===== config.mk =====
export PLATFORM = ihp-sg13g2
export DESIGN_NAME = usb_tx_packetizer
export DESIGN_NICKNAME = d
export VERILOG_FILES = /design/src/rtl/usb_tx_packetizer.sv
export SDC_FILE = /design/constraint.sdc
export NUM_CORES = 1
export LEC_CHECK = 0
export BUFFER_PORTS_ARGS = -buffer_cell sg13g2_buf_2
export CAP_MARGIN = 15
export CORE_ASPECT_RATIO = 0.7
export CORE_MARGIN = 24
export CORE_UTILIZATION = 49
export DETAILED_ROUTE_END_ITERATION = 8
export PLACE_DENSITY = 0.78
export SYNTH_ARGS = -nofsm -noshare
export SYNTH_HDL_FRONTEND = slang
export SYNTH_SLANG_ARGS = --single-unit

===== constraint.sdc =====
create_clock -name clk_48 -period 1.3 [get_ports clk_48]
set_clock_uncertainty 0.15 [all_clocks]
set_input_delay 0.13 -clock clk_48 [delete_from_list [all_inputs] [get_ports clk_48]]
set_output_delay 0.13 -clock clk_48 [all_outputs]
set_load 0.05 [all_outputs]

===== src/rtl/usb_tx_packetizer.sv =====
// ---------------------------------------------------------------------------
// usb_tx_packetizer
//
// Builds one USB packet per accepted start request and feeds it byte by byte
// to a downstream serializer. A packet is either PID-only, or PID followed by
// a payload pulled from a first-word-fall-through FIFO and a CRC16 trailer
// that the serializer appends when told to.
//
// Ports
//   clk_48          in   48 MHz clock
//   rst_n           in   asynchronous active-low reset
//   start           in   single-cycle packet request (honoured only when idle)
//   pid[3:0]        in   PID nibble, sent as {~pid, pid}
//   with_data       in   1 = PID + payload + CRC16, 0 = PID only
//   len[9:0]        in   payload byte count, 0..1023
//   rd_data[7:0]    in   FIFO head byte (first-word-fall-through)
//   rd_empty        in   FIFO empty
//   rd_en           out  FIFO pop, combinational, one per payload byte loaded
//   tx_transmit     out  serializer: a packet byte is pending
//   tx_data[7:0]    out  serializer: byte to send
//   tx_update_crc16 out  serializer: fold tx_data into the running CRC16
//   tx_send_crc16   out  serializer: append CRC16 after the last byte
//   tx_data_strobe  in   serializer consumed tx_data this cycle
//   tx_en           in   serializer still busy on the line
//   busy            out  packet in progress
//   done            out  one-cycle pulse when the packet has left the line
//   underrun        out  one-cycle pulse when the FIFO ran dry mid-payload
// ---------------------------------------------------------------------------
module usb_tx_packetizer (
  input  logic       clk_48,
  input  logic       rst_n,
  input  logic       start,
  input  logic [3:0] pid,
  input  logic       with_data,
  input  logic [9:0] len,
  input  logic [7:0] rd_data,
  input  logic       rd_empty,
  output logic       rd_en,
  output logic       tx_transmit,
  output logic [7:0] tx_data,
  output logic       tx_update_crc16,
  output logic       tx_send_crc16,
  input  logic       tx_data_strobe,
  input  logic       tx_en,
  output logic       busy,
  output logic       done,
  output logic       underrun
);

  typedef enum logic [1:0] {
    S_IDLE,
    S_PID,
    S_PAYLOAD,
    S_TAIL
  } state_t;

  state_t     state;
  logic [9:0] remaining;    // payload bytes not yet loaded into tx_data
  logic       with_data_r;  // packet type captured at accept

  logic accept;
  logic in_tx;
  logic load_point;

  // A start landing on the done cycle is refused so a new packet never
  // overlaps the completion pulse of the previous one.
  // NOTE: every always_comb output is assigned on every path (here by
  // continuous expressions), so no latch can be inferred.
  always_comb begin
    accept     = (state == S_IDLE) && start && !tx_en && !done;
    in_tx      = (state == S_PID) || (state == S_PAYLOAD);
    load_point = in_tx && tx_data_strobe && with_data_r && (remaining != 10'd0);
    rd_en      = load_point && !rd_empty;
  end

  // NOTE: sequential state uses non-blocking assignments only, so every
  // register samples the pre-edge values of its neighbours.
  // NOTE: all control state is reset; tx_data is cleared too so the
  // serializer never sees stale data after reset.
  always_ff @(posedge clk_48 or negedge rst_n) begin
    if (!rst_n) begin
      state           <= S_IDLE;
      remaining       <= 10'd0;
      with_data_r     <= 1'b0;
      tx_transmit     <= 1'b0;
      tx_data         <= 8'h00;
      tx_update_crc16 <= 1'b0;
      tx_send_crc16   <= 1'b0;
      busy            <= 1'b0;
      done            <= 1'b0;
      underrun        <= 1'b0;
    end else begin
      // Pulses default low and are raised for a single cycle below.
      done     <= 1'b0;
      underrun <= 1'b0;

      unique case (state)
        S_IDLE: begin
          if (accept) begin
            state           <= S_PID;
            remaining       <= len;
            with_data_r     <= with_data;
            tx_transmit     <= 1'b1;
            tx_data         <= {~pid, pid};
            tx_update_crc16 <= 1'b0;
            tx_send_crc16   <= 1'b0;
            busy            <= 1'b1;
          end
        end

        S_PID, S_PAYLOAD: begin
          if (tx_data_strobe) begin
            if (load_point && !rd_empty) begin
              // Serializer took the current byte; hand it the next payload byte.
              state           <= S_PAYLOAD;
              tx_data         <= rd_data;
              tx_update_crc16 <= 1'b1;
              remaining       <= remaining - 10'd1;
            end else if (load_point) begin
              // FIFO dry with bytes still owed: cut the packet short and
              // suppress the CRC so the receiver sees a corrupt packet.
              state         <= S_TAIL;
              tx_transmit   <= 1'b0;
              tx_send_crc16 <= 1'b0;
              underrun      <= 1'b1;
            end else begin
              // Last byte consumed (or PID-only packet): append CRC if data.
              state         <= S_TAIL;
              tx_transmit   <= 1'b0;
              tx_send_crc16 <= with_data_r;
            end
          end
        end

        S_TAIL: begin
          // Hold tx_send_crc16 until the serializer has drained the line.
          if (!tx_en) begin
            state           <= S_IDLE;
            tx_send_crc16   <= 1'b0;
            tx_update_crc16 <= 1'b0;
            busy            <= 1'b0;
            done            <= 1'b1;
          end
        end

        default: state <= S_IDLE;
      endcase
    end
  end

endmodule


## Yosys cells after proc, flatten, opt, wreduce, memory -nomap -nowiden

Cells that the tools add are included.
W data, S select, Z words.

| storage, ports and cells | value |
|---|---|
| flip-flop bits (word level) | 27 |
| latch bits | 0 |
| RAM bits | 0 |
| ROM bits | 0 |
| word-level logic and storage cells | 76 |
| memories kept | 0 |

| operators by class | value |
|---|---|
| add/subtract/negate cells | 1 |
| $mul | 0 |
| div/mod/pow operators | 0 |
| order comparisons | 0 |
| equal/unequal tests | 8 |
| shift operators | 0 |
| muxes and demuxes | 33 |
| bitwise operators | 1 |
| reduce and logical (&&, ||, !) cells | 23 |

Operators by type and width:

| cell | number |
|---|---|
| $mux W10 | 3 |
| $mux W8 | 3 |
| $pmux W10 S2 | 1 |
| $mux W1 | 17 |
| $pmux W8 S2 | 1 |
| $reduce_and A4 Y1 | 4 |
| $ne A2 B2 Y1 const B | 5 |
| $reduce_bool A10 Y1 | 1 |
| $sub A10 B1 Y10 const B | 1 |
| $logic_and A1 B1 Y1 | 7 |
| $mux W2 | 3 |
| $pmux W1 S3 | 2 |
| $pmux W2 S3 | 1 |
| $reduce_and A3 Y1 | 2 |
| $eq A2 B2 Y1 const B | 2 |
| $not A4 Y4 | 1 |
| $pmux W1 S2 | 2 |
| $reduce_bool A2 Y1 | 2 |
| $logic_not A1 Y1 | 3 |
| $eq A2 B1 Y1 const B | 1 |
| $logic_not A2 Y1 | 1 |
| $reduce_and A2 Y1 | 1 |
| $reduce_or A2 Y1 | 1 |
| $logic_or A1 B1 Y1 | 1 |

## Depth between registers and ports, before layout

Gate-level depths: netlist (run 1).

| depth | value |
|---|---|
| word-level depth | 9 |
| mapped depth | 8 |

## Worst setup path before layout (run 1)

No wires, ideal clock.

| path | value |
|---|---|
| kind | register to register |
| start | reg remaining[3] |
| end | reg tx_data[6] |
| data arrival time | 1.144 ns |
| slack | -0.114 ns |
| stages on the path, launching flop included | 8 |
| buffers on the path | 1 |
| path through | dfrbpq_1 nor4_2 nand4_1 buf_2 nand2_2 inv_1 a21o_1 a21o_1 |

| on the way | value |
|---|---|
| longest elaborated chain between the ends | 5 |

Ends and longest elaborated chain:

| item | RTL line | source |
|---|---|---|
| from (decl) | 58 | `logic [9:0] remaining;` |
| from (signal assigned) | 101 | `remaining <= len;` |
| from (signal assigned) | 118 | `remaining <= remaining - 10'd1;` |
| $reduce_bool A10 Y1 | 72 | `load_point = in_tx && tx_data_strobe && with_data_r && (remaining != 10'd0);` |
| $logic_and A1 B1 Y1 | 72 |  |
| $logic_and A1 B1 Y1 | - |  |
| net rd_en | 38 | `output logic rd_en,` |
| $ne A2 B2 Y1 (no line) | - |  |
| $reduce_and A4 Y1 (no line) | - |  |
| to (signal assigned) | 104 | `tx_data <= {~pid, pid};` |
| to (signal assigned) | 116 | `tx_data <= rd_data;` |
| to (decl) | 40 | `output logic [7:0] tx_data,` |

The timed path passes the listed nets, and every way through them passes these cells.
A chain may end at the register's enable or synchronous reset.

## Final worst setup path (run 1)

| path | value |
|---|---|
| start | reg remaining[5] |
| end | reg tx_data[6] |

| on the way | value |
|---|---|
| longest elaborated chain between the ends | 5 |

Ends and longest elaborated chain:

| item | RTL line | source |
|---|---|---|
| $reduce_bool A10 Y1 | 72 |  |
| $logic_and A1 B1 Y1 | 72 |  |
| $logic_and A1 B1 Y1 | 113 | `if (load_point && !rd_empty) begin` |
| $ne A2 B2 Y1 (no line) | - |  |
| $reduce_and A4 Y1 (no line) | - |  |

No other way between the ends.

==> results of run 1 <==
## metrics by stage
step	hold slack, ns	setup TNS (ns)	instances	utilization
detailed placement	0.1318	0	257	0.6339
global route	0.01203	-1.062	309	0.7628
finish	0.01656	-0.06902	309	0.7628
CTS	0.003125	0	289	0.7197
global placement	0.1263	0	257	0.6339
floorplan	0.04446	-0.09012	182	-
## what timing repair did
item,4_1_cts,5_1_grt
hold endpoints to repair,17,0
endpoints found under the setup margin,2,22
pin swaps,3,15
resized for setup,7,18
hold buffers,20,0
setup buffers,4,20
## cells by family after synthesis
| group | Yosys count |
|---|---|
| XOR/XNOR | 2 |
| multiplexers | 5 |
| buffers and inverters | 24 |
| AND/OR/NAND/NOR | 85 |
| AO/OA/AOI/OAI | 39 |
| flip-flops | 27 |
## layout by cell type, fill, tap and decap left out, types with 4 or more instances in the layout
cell type / synthesis / final
buf_2: 1 / 53
buf_1: 4 / 49
dfrbpq_1: 27 / 21
dlygate4sd3_1: 0 / 20
o21ai_1: 17 / 17
inv_1: 15 / 15
nand2_1: 15 / 15
nand3_1: 13 / 13
nor2_1: 13 / 12
a21oi_1: 12 / 9
buf_4: 2 / 9
nand4_1: 8 / 8
nand2b_1: 7 / 7
dfrbpq_2: 0 / 6
nor4_2: 3 / 5
or4_1: 5 / 5
mux2_1: 5 / 5
a221oi_1: 4 / 4
buf_8: 2 / 4
## worst reg2reg max path, stage by stage, from the launching register on
cell and delay, ns:
dfrbpq_2 0.21, nor4_2 0.17, nand4_1 0.14, buf_2 0.13, nand2_2 0.06, inv_4 0.04, buf_2 0.10, a21o_1 0.12
a21o_1 0.10
## layer usage
metal,global-route usage,part of all wire,vias up
Metal5,0.001143,0.0096,-
Metal4,0.0006011,0.046,8
Metal3,0.1038,0.44,72
Metal2,0.1629,0.51,861
Metal1,-,-,923
## power by group
part / internal (mW) / switching (mW) / total [mW]
combinational: 0.824 / 1.14 / 1.96
sequential: 1.60 / 0.180 / 1.78
clock: 0.162 / 0.182 / 0.344
## how the worst max path moves through the flow
stage | start | end | cells past startpoint
CTS | remaining[6] | rd_en | 6
finish | remaining[5] | tx_data[6] | 8
detailed placement | remaining[5] | remaining[0] | 6
global route | remaining[5] | tx_data[1] | 8
floorplan | done | remaining[0] | 7
global placement | remaining[5] | tx_data[4] | 7
## cell type report
class                      instances  area, µm²  share of cell area
timing repair buffer             128       1301              0.3092
clock inverter                     1      5.443            0.001294
sequential                        27       1334              0.3169
inverter                          15      87.09             0.02070
clock buffer                       7      87.09             0.02070
multi-input combinational        131       1393              0.3312
==> results.json, run 1 <==
{
  "maxCapViolCount": 0,
  "rrSetupSlack_ns": -0.02,
  "slew_headroom": 0.9085,
  "ctsRootBufferMaster": "buf_4",
  "routed-wl-metal4_um": 359,
  "wl_per_cell_um": 25.17,
  "hold_path.class": "in -> reg",
  "diodes": 0,
  "fp.dieH_um": 112.0,
  "clock_path_buffers": 2,
  "cp_num_buf_inv": 3,
  "synthFlopType": "dfrbpq_1",
  "die_x_um": 139.5,
  "ant_nets": 0,
  "hpwl_um": 5342,
  "grt_antenna_before_repair": 0,
  "area_delta_synth_final_pct": 46.59,
  "drt_pass1_iterations": 4,
  "totalPowerFinal_mw": 4.084,
  "nNetsFinal": 337,
  "finalCritPeriodShare": 1.018,
  "syn_inst": 182,
  "setup_viol": 5,
  "dpl_cell_area_um2": 3496,
  "min_to": "remaining[2]",
  "rsz0062_at_grt": "true",
  "worst_setup_path_start_kind": "flip-flop",
  "yosysTopAreaCellShare": 0.4608,
  "rr_startpoint": "remaining[5]",
  "synth_comb_area_leader": "simple AND/OR/NAND/NOR gates",
  "yosys.cell_types.count": 30,
  "worst_path_largest_cell_delay_ns": 0.21,
  "numCtsBuffers": 5,
  "wl_metal3_um": 3412,
  "synth-simple-area-share": 0.2927,
  "largest_reg_flops": 10,
  "dieArea_um2": 15630,
  "wl_um": 7776,
  "numClockSinks": 27,
  "grt_max_degree": 9,
  "setup_ws_ns": -0.02289,
  "p_leak_nw": 117.2,
  "irDropWorstVdd_mv": 12.09,
  "io_buffers": 43,
  "drtIter0Drc": 118,
  "wl_metal2_um": 3928,
  "grt_pass1_wl_um": 11520,
  "clk_latency_ns": 0.20,
  "synth_seq_cells": 27,
  "synth_common_cells": "27 x dfrbpq_1, 17 x o21ai_1, 15 x inv_1, 15 x nand2_1",
  "syn_area_per_cell_um2": 15.77,
  "post-place-ws_ns": 0.02118,
  "r2r_cells": 8,
  "nFillCells": 227,
  "end_kind": "flip-flop",
  "final_max_slew_viol_count": 0,
  "top_regs": "remaining (10), tx_data (8), state (2)",
  "num_vias": 1864,
  "worstPathRequired_ns": 1.25,
  "hold_start": "len[2]",
  "synthTopCellsByArea": "dfrbpq_1 46%, o21ai_1 5.4%, nand3_1 4.1%",
  "status": "finished, violations left",
  "clkSlewWorstSetupHoldPaths_ns": 0.06,
  "design_area_um2": 4208,
  "synth.most_common_cell": "dfrbpq_1",
  "drv_fanout": 0,
  "r2r_end": "tx_data[6]",
  "worstPathArrival_ns": 1.27,
  "taps": 0,
  "crit_type": "reg -> reg",
  "htree_levels": 2,
  "timing.fmax_mhz": 755.9,
  "synth_compound_area_frac": 0.1365,
  "core_um2": 5516,
  "place_congestion": 0.5023,
  "cp_slowest_cell": "dfrbpq_2",
  "period_needed_ns": 1.323,
  "pin_count": 44,
  "viasPerCell": 6.032,
  "grt_pass1_vias": 1822,
  "synthXorXnorAreaFrac": 0.01011,
  "cp_top_family": "simple AND/OR/NAND/NOR gates",
  "drcViolationCount": 0,
  "regMostFlops": "remaining",
  "worstMarginPinSlew_ns": 0.2295,
  "holdPathStages": 3,
  "yosysTopAreaCell": "dfrbpq_1",
  "crit_chain": "nor4_2 -> nand4_1 -> buf_2 -> nand2_2 -> inv_4 -> buf_2 -> a21o_1 -> a21o_1",
  "critPathMaxFanout": 5,
  "cts_tree": "built",
  "failed_checks": "setup timing",
  "finalHoldViolations": 0,
  "initial_core_util": 0.5204,
  "ys_seq_area_frac": 0.4608,
  "fp-row-count": 16,
  "yosysWarnings": 1,
  "synthMuxAreaShare": 0.03161,
  "synth_area_um2": 2870,
  "syn_nets": 211,
  "drive_gt1_frac": 0.2751,
  "grt_usage": 0.06529,
  "power_density_nw_per_um2": 970.6,
  "grt_overflow": 0
}
Power figures use the tool's default switching activity.
==> inputs of run 2 (changes only) <==
TNS_END_PERCENT = 5   (was default)
==> run 2 against run 1 <==
Against the previous run:
- the run still ends with setup timing unresolved
- worst setup slack better by 0.021 ns
- first-iteration DRC count rose by 74%
- final cell count shrank 6.8%
- power decreased by 5.1%
- clock-buffer cell count is the same
- utilization down 4.1 points
- sequential share of layout area grew 1.8 points
- routed wire length is 3.8% lower
- clock power hardly changed
- non-clock buffer count shrank 21
- global-route usage about the same
- largest cell class unchanged
- highest routed layer unchanged
==> results.json, run 2 (synthesis results as in run 1) <==
{
  "power_density_nw_per_um2": 974.0,
  "setup_viol": 1,
  "ant_nets": 0,
  "pwr-share-comb": 0.453,
  "rsz0062_at_grt": "true",
  "drcViolationCount": 0,
  "clock_path_buffers": 2,
  "worstMarginPinSlew_ns": 0.2787,
  "wl_metal3_um": 3350,
  "htree_levels": 2,
  "grt_antenna_before_repair": 0,
  "drt_pass1_iterations": 4,
  "cp_top_family": "simple AND/OR/NAND/NOR gates",
  "fp-row-count": 16,
  "diodes": 0,
  "pin_count": 44,
  "wl_metal2_um": 3665,
  "num_vias": 1791,
  "worst_path_largest_cell_delay_ns": 0.26,
  "drtIter0Drc": 205,
  "p_switching_mw": 1.429,
  "taps": 0,
  "cp.depth": 5,
  "die_x_um": 139.5,
  "setup_ws_ns": -0.001896,
  "dieArea_um2": 15630,
  "grt_usage": 0.06548,
  "slew_headroom": 0.8888,
  "drv_fanout": 0,
  "worst_setup_path_start_kind": "flip-flop",
  "irDropWorstVdd_mv": 9.604,
  "cp_slowest_cell": "nor4_1",
  "totalPowerFinal_mw": 3.877,
  "area_delta_synth_final_pct": 38.69,
  "maxCapViolCount": 0,
  "final_max_slew_viol_count": 0,
  "holdWs_ns": 0.008265,
  "fin_util": 0.7217,
  "numClockSinks": 27,
  "fin_tns_setup_ns": -0.001896,
  "initial_core_util": 0.5204,
  "post-place-ws_ns": -0.01599,
  "grt_max_degree": 9,
  "numCtsBuffers": 5,
  "p_leak_nw": 129.2,
  "regMostFlops": "remaining",
  "top_regs": "remaining (10), tx_data (8), state (2)",
  "grt_pass1_vias": 1811,
  "cts_tree": "built",
  "clkSlewWorstSetupHoldPaths_ns": 0.05,
  "switching_share": 0.3686,
  "layout_commonest_cell": "buf_2",
  "nFillCells": 243,
  "layout_common_cells": "46 x buf_2, 41 x buf_1, 21 x dfrbpq_1",
  "failed_checks": "setup timing",
  "critPathMaxFanout": 3,
  "hold_path.class": "in -> reg",
  "cp_num_buf_inv": 0,
  "place_congestion": 0.5255,
  "clk_latency_ns": 0.20,
  "clockPowerShare": 0.089,
  "period_needed_ns": 1.302,
  "status": "finished, violations left",
  "largest_reg_flops": 10,
  "wl_um": 7484,
  "core_um2": 5516,
  "finalHoldViolations": 0,
  "worstPathArrival_ns": 1.23,
  "nNetsFinal": 316,
  "grt_overflow": 0,
  "crit_type": "reg -> reg",
  "worstPathRequired_ns": 1.23,
  "hpwl_um": 5324,
  "viasPerCell": 6.219,
  "ctsRootBufferMaster": "buf_4",
  "grt_pass1_wl_um": 11600,
  "p_seq_frac": 0.458,
  "wl_per_cell_um": 25.99,
  "io_buffers": 43,
  "r2r_cells": 5,
  "routed-wl-metal4_um": 448,
  "fp.dieH_um": 112.0,
  "timing.fmax_mhz": 768.1,
  "end_kind": "flip-flop",
  "holdPathStages": 3,
  "finalCritPeriodShare": 1.001,
  "crit_chain": "or4_1 -> nor4_1 -> nand3_1 -> o21ai_1 -> a22oi_1",
  "drive_gt1_frac": 0.2604,
  "intPower_mw": 2.448
}
-- run 2: layer usage --
metal / global-route usage / share of wire
Metal5: 0 / 0.0025
Metal3: 0.1043 / 0.45
Metal4: 0.0009017 / 0.060
Metal2: 0.1644 / 0.49
-- run 2: area by class of cell --
class	instances	area, µm²	share of cell area
clock inverters	1	5.443	0.001367
inverters	15	87.09	0.02188
clock buffers	7	87.09	0.02188
multi-input cells	131	1370	0.3441
flip-flops and latches	27	1334	0.3350
repair buffers	107	1098	0.2758
-- run 2: final timing paths --
check | slack [ns] | to | startpoint
hold / removal | 0.008 | remaining[1] | len[1]
min in group asynchronous | 0.03 | tx_data[4] | rst_n
setup / recovery | -0.002 | remaining[8] | remaining[0]
setup reg to reg | -0.002 | remaining[8] | remaining[0]
hold reg to reg | 0.14 | tx_data[1] | tx_data[1]
max in group asynchronous | 0.67 | remaining[5] | rst_n
-- run 2: what timing repair did --
item                                   in CTS  in global routing
hold buffers                               16                  0
setup buffers                               5                  8
pin swaps                                   2                  8
setup endpoints to repair                   4                 22
resized for setup                           5                 11
endpoints found under the hold margin      13                  0
-- run 2: power groups by stage --
stage               clock [mW]  sequential [mW]  combinational [mW]
global placement             0             1.76                1.60
finish                   0.344             1.78                1.76
CTS                      0.343             1.76                1.70
floorplan                    0             1.99               0.904
global route             0.384             1.80                1.92
detailed placement           0             1.77                1.62
-- run 2: per-stage QoR --
step	cells	area, µm²
final	288	3981
after CTS	280	3890
after detailed placement	251	3453
after floorplan	182	2878
after global placement	251	3453
after global routing	288	3981
-- run 2: worst register-to-register path, stage by stage, from the launching register on --
cell,delay (ns)
dfrbpq_1,0.21
or4_1,0.25
nor4_1,0.26
nand3_1,0.15
o21ai_1,0.07
a22oi_1,0.09
==> inputs of run 3 (changes only) <==
ABC_AREA = 1   (was default)
CORE_UTILIZATION = 48   (was 49)
PLACE_DENSITY = 0.77   (was 0.78)
RECOVER_POWER = 100   (was default)
==> run 3 against run 2 <==
Against the previous run:
- the flow still finishes with violations (setup timing)
- combinational power up 28%
- clock power down 9.6%
- register-to-register slack worse by 0.18 ns
- via count down 13%
- sequential power about the same
- non-clock buffer count down 5
- global-route usage down 0.99 points
- power up 13%
- critical endpoint is now rd_en
==> results.json, run 3 <==
{
  "status": "finished, violations left",
  "failed_checks": "setup timing",
  "nFillCells": 279,
  "regMostFlops": "remaining",
  "post-place-ws_ns": -0.06522,
  "clock_path_buffers": 2,
  "worstPathArrival_ns": 1.21,
  "yosysTopAreaCell": "dfrbpq_1",
  "drive_gt1_frac": 0.2577,
  "ctsRootBufferMaster": "buf_4",
  "synth.most_common_cell": "nand2_1",
  "grt_max_degree": 9,
  "r2r_end": "remaining[3]",
  "end_kind": "output pin",
  "synth_seq_cells": 27,
  "numClockSinks": 27,
  "layout_common_cells": "58 x buf_1, 37 x nand2_1, 36 x buf_2",
  "setup_ws_ns": -0.1871,
  "design_area_um2": 3692,
  "drv_fanout": 0,
  "synthFlopType": "dfrbpq_1",
  "fp.dieH_um": 111.4,
  "wl_metal3_um": 2793,
  "dpl_cell_area_um2": 3420,
  "synth_area_um2": 2754,
  "grt_overflow": 0,
  "drcViolationCount": 0,
  "hold_start": "pid[3]",
  "p_leak_nw": 134.5,
  "irDropWorstVdd_mv": 10.26,
  "taps": 0,
  "power_density_nw_per_um2": 1186,
  "layout_commonest_cell": "buf_1",
  "ys_seq_area_frac": 0.4803,
  "wl_metal2_um": 3128,
  "num_vias": 1566,
  "critPathMaxFanout": 2,
  "yosysTopAreaCellShare": 0.4803,
  "viasPerCell": 5.381,
  "synthTopCellsByArea": "dfrbpq_1 48%, nand2_1 13%, nand3_1 7.2%",
  "grt_usage": 0.05556,
  "grt_antenna_before_repair": 0,
  "wl_um": 6085,
  "min_to": "tx_data[7]",
  "dpl.cell_count": 272,
  "syn_inst": 191,
  "regArea_um2": 1326,
  "finalCritPeriodShare": 1.144,
  "r2r_cells": 11,
  "multi_input_area_um2": 1272,
  "syn_area_per_cell_um2": 14.42,
  "crit_type": "reg -> out",
  "routed-wl-metal4_um": 120,
  "timing.fmax_mhz": 672.4,
  "hpwl_um": 4725,
  "grt_pass1_wl_um": 9640,
  "synth_common_cells": "49 x nand2_1, 27 x dfrbpq_1, 22 x nand3_1",
  "holdWs_ns": 0.03105,
  "clkSlewWorstSetupHoldPaths_ns": 0.05,
  "nNetsFinal": 321,
  "holdPathStages": 4,
  "diodes": 0,
  "pin_count": 44,
  "die_x_um": 138.5,
  "worstPathRequired_ns": 1.02,
  "htree_levels": 2,
  "critPathLaunch": "remaining[1]",
  "worst_setup_path_start_kind": "flip-flop",
  "rrSetupSlack_ns": -0.18,
  "dieArea_um2": 15430,
  "grt_pass1_vias": 1623,
  "cts_tree": "built",
  "yosysWarnings": 1,
  "slew_headroom": 0.9054,
  "rsz0062_at_grt": "true",
  "rr_startpoint": "remaining[1]",
  "finalHoldViolations": 0,
  "maxCapViolCount": 0,
  "final_max_slew_viol_count": 0,
  "io_buffers": 43,
  "initial_core_util": 0.5047,
  "clk_latency_ns": 0.20,
  "period_needed_ns": 1.487,
  "drtIter0Drc": 86,
  "place_congestion": 0.5385,
  "worstMarginPinSlew_ns": 0.2373,
  "largest_reg_flops": 10,
  "drt_pass1_iterations": 4,
  "numCtsBuffers": 5,
  "area_delta_synth_final_pct": 34.06,
  "ant_nets": 0,
  "top_regs": "remaining (10), tx_data (8), state (2)",
  "setup_viol": 23,
  "fp-row-count": 16,
  "wl_per_cell_um": 20.91,
  "syn_nets": 220,
  "fin_cells": 291,
  "core_um2": 5458,
  "hold_path.class": "in -> reg",
  "yosys.cell_types.count": 22
}
run 3: cell types whose count changed after synthesis, moves of 5 or more:
cell      delta
nand2_1     +34
nand2_2     +10
nand3_1      +9
a21oi_1      -6
nand2b_1     -6
inv_1        +5
nand4_1      -5
or4_1        -5
run 3: worst max path at each step:
stage                    endpoint  slack [ns]  depth (start not counted)
detailed placement  tx_send_crc16       -0.07                         11
floorplan              tx_data[0]       -0.31                         10
global route                rd_en       -0.34                          8
global placement    tx_send_crc16       -0.05                         11
finish                      rd_en       -0.19                          8
CTS                         rd_en       -0.17                          8
run 3: worst max-delay path, stage by stage, from the launching register on:
cell and delay [ns]:
dfrbpq_2 0.20, nor2_2 0.07, nand4_1 0.16, nor3_2 0.12
nand4_1 0.15, nand4_1 0.09, buf_2 0.11, inv_4 0.03
buf_8 0.08
run 3: kinds of logic after synthesis:
family	share of synthesized area
xor gates and xnor gates	0.005270
AOI/OAI and AO/OA	0.09285
muxes	0.02635
DFF	0.4803
and+or+nand+nor	0.3202
buffers and inverters	0.07510
run 3: final cells by class:
class                   count  share of cell area
repair buffers            102              0.2437
multi-input cells         136              0.3445
inverters                  20             0.03145
flip-flops and latches     27              0.3592
clock buffers               5             0.01966
clock inverters             1            0.001474
run 3: report_power, final:
group | total [mW] | internal, mW | switching, mW
Clock | 0.311 | 0.145 | 0.166
Combinational | 2.26 | 0.890 | 1.38
Sequential | 1.80 | 1.66 | 0.139
run 3: per-layer routing:
metal | GRT usage | share of wire
Metal4 | 0 | 0.020
Metal5 | 0 | 0.0069
Metal3 | 0.09105 | 0.46
Metal2 | 0.1368 | 0.51
run 3: repair_timing:
action | CTS | global route
pin swaps | 2 | 4
endpoints found under the setup margin | 24 | 25
setup buffers | 5 | 3
endpoints found under the hold margin | 5 | 0
resized for setup | 12 | 13
hold buffers | 5 | 0
run 3: stage by stage:
step	util	setup TNS (ns)	total power, mW
detailed placement	0.6267	-1.103	3.940
global route	0.6765	-7.085	4.696
floorplan	-	-5.937	3.253
global placement	0.6267	-0.7755	3.909
CTS	0.6695	-2.811	4.330
finish	0.6765	-3.594	4.379
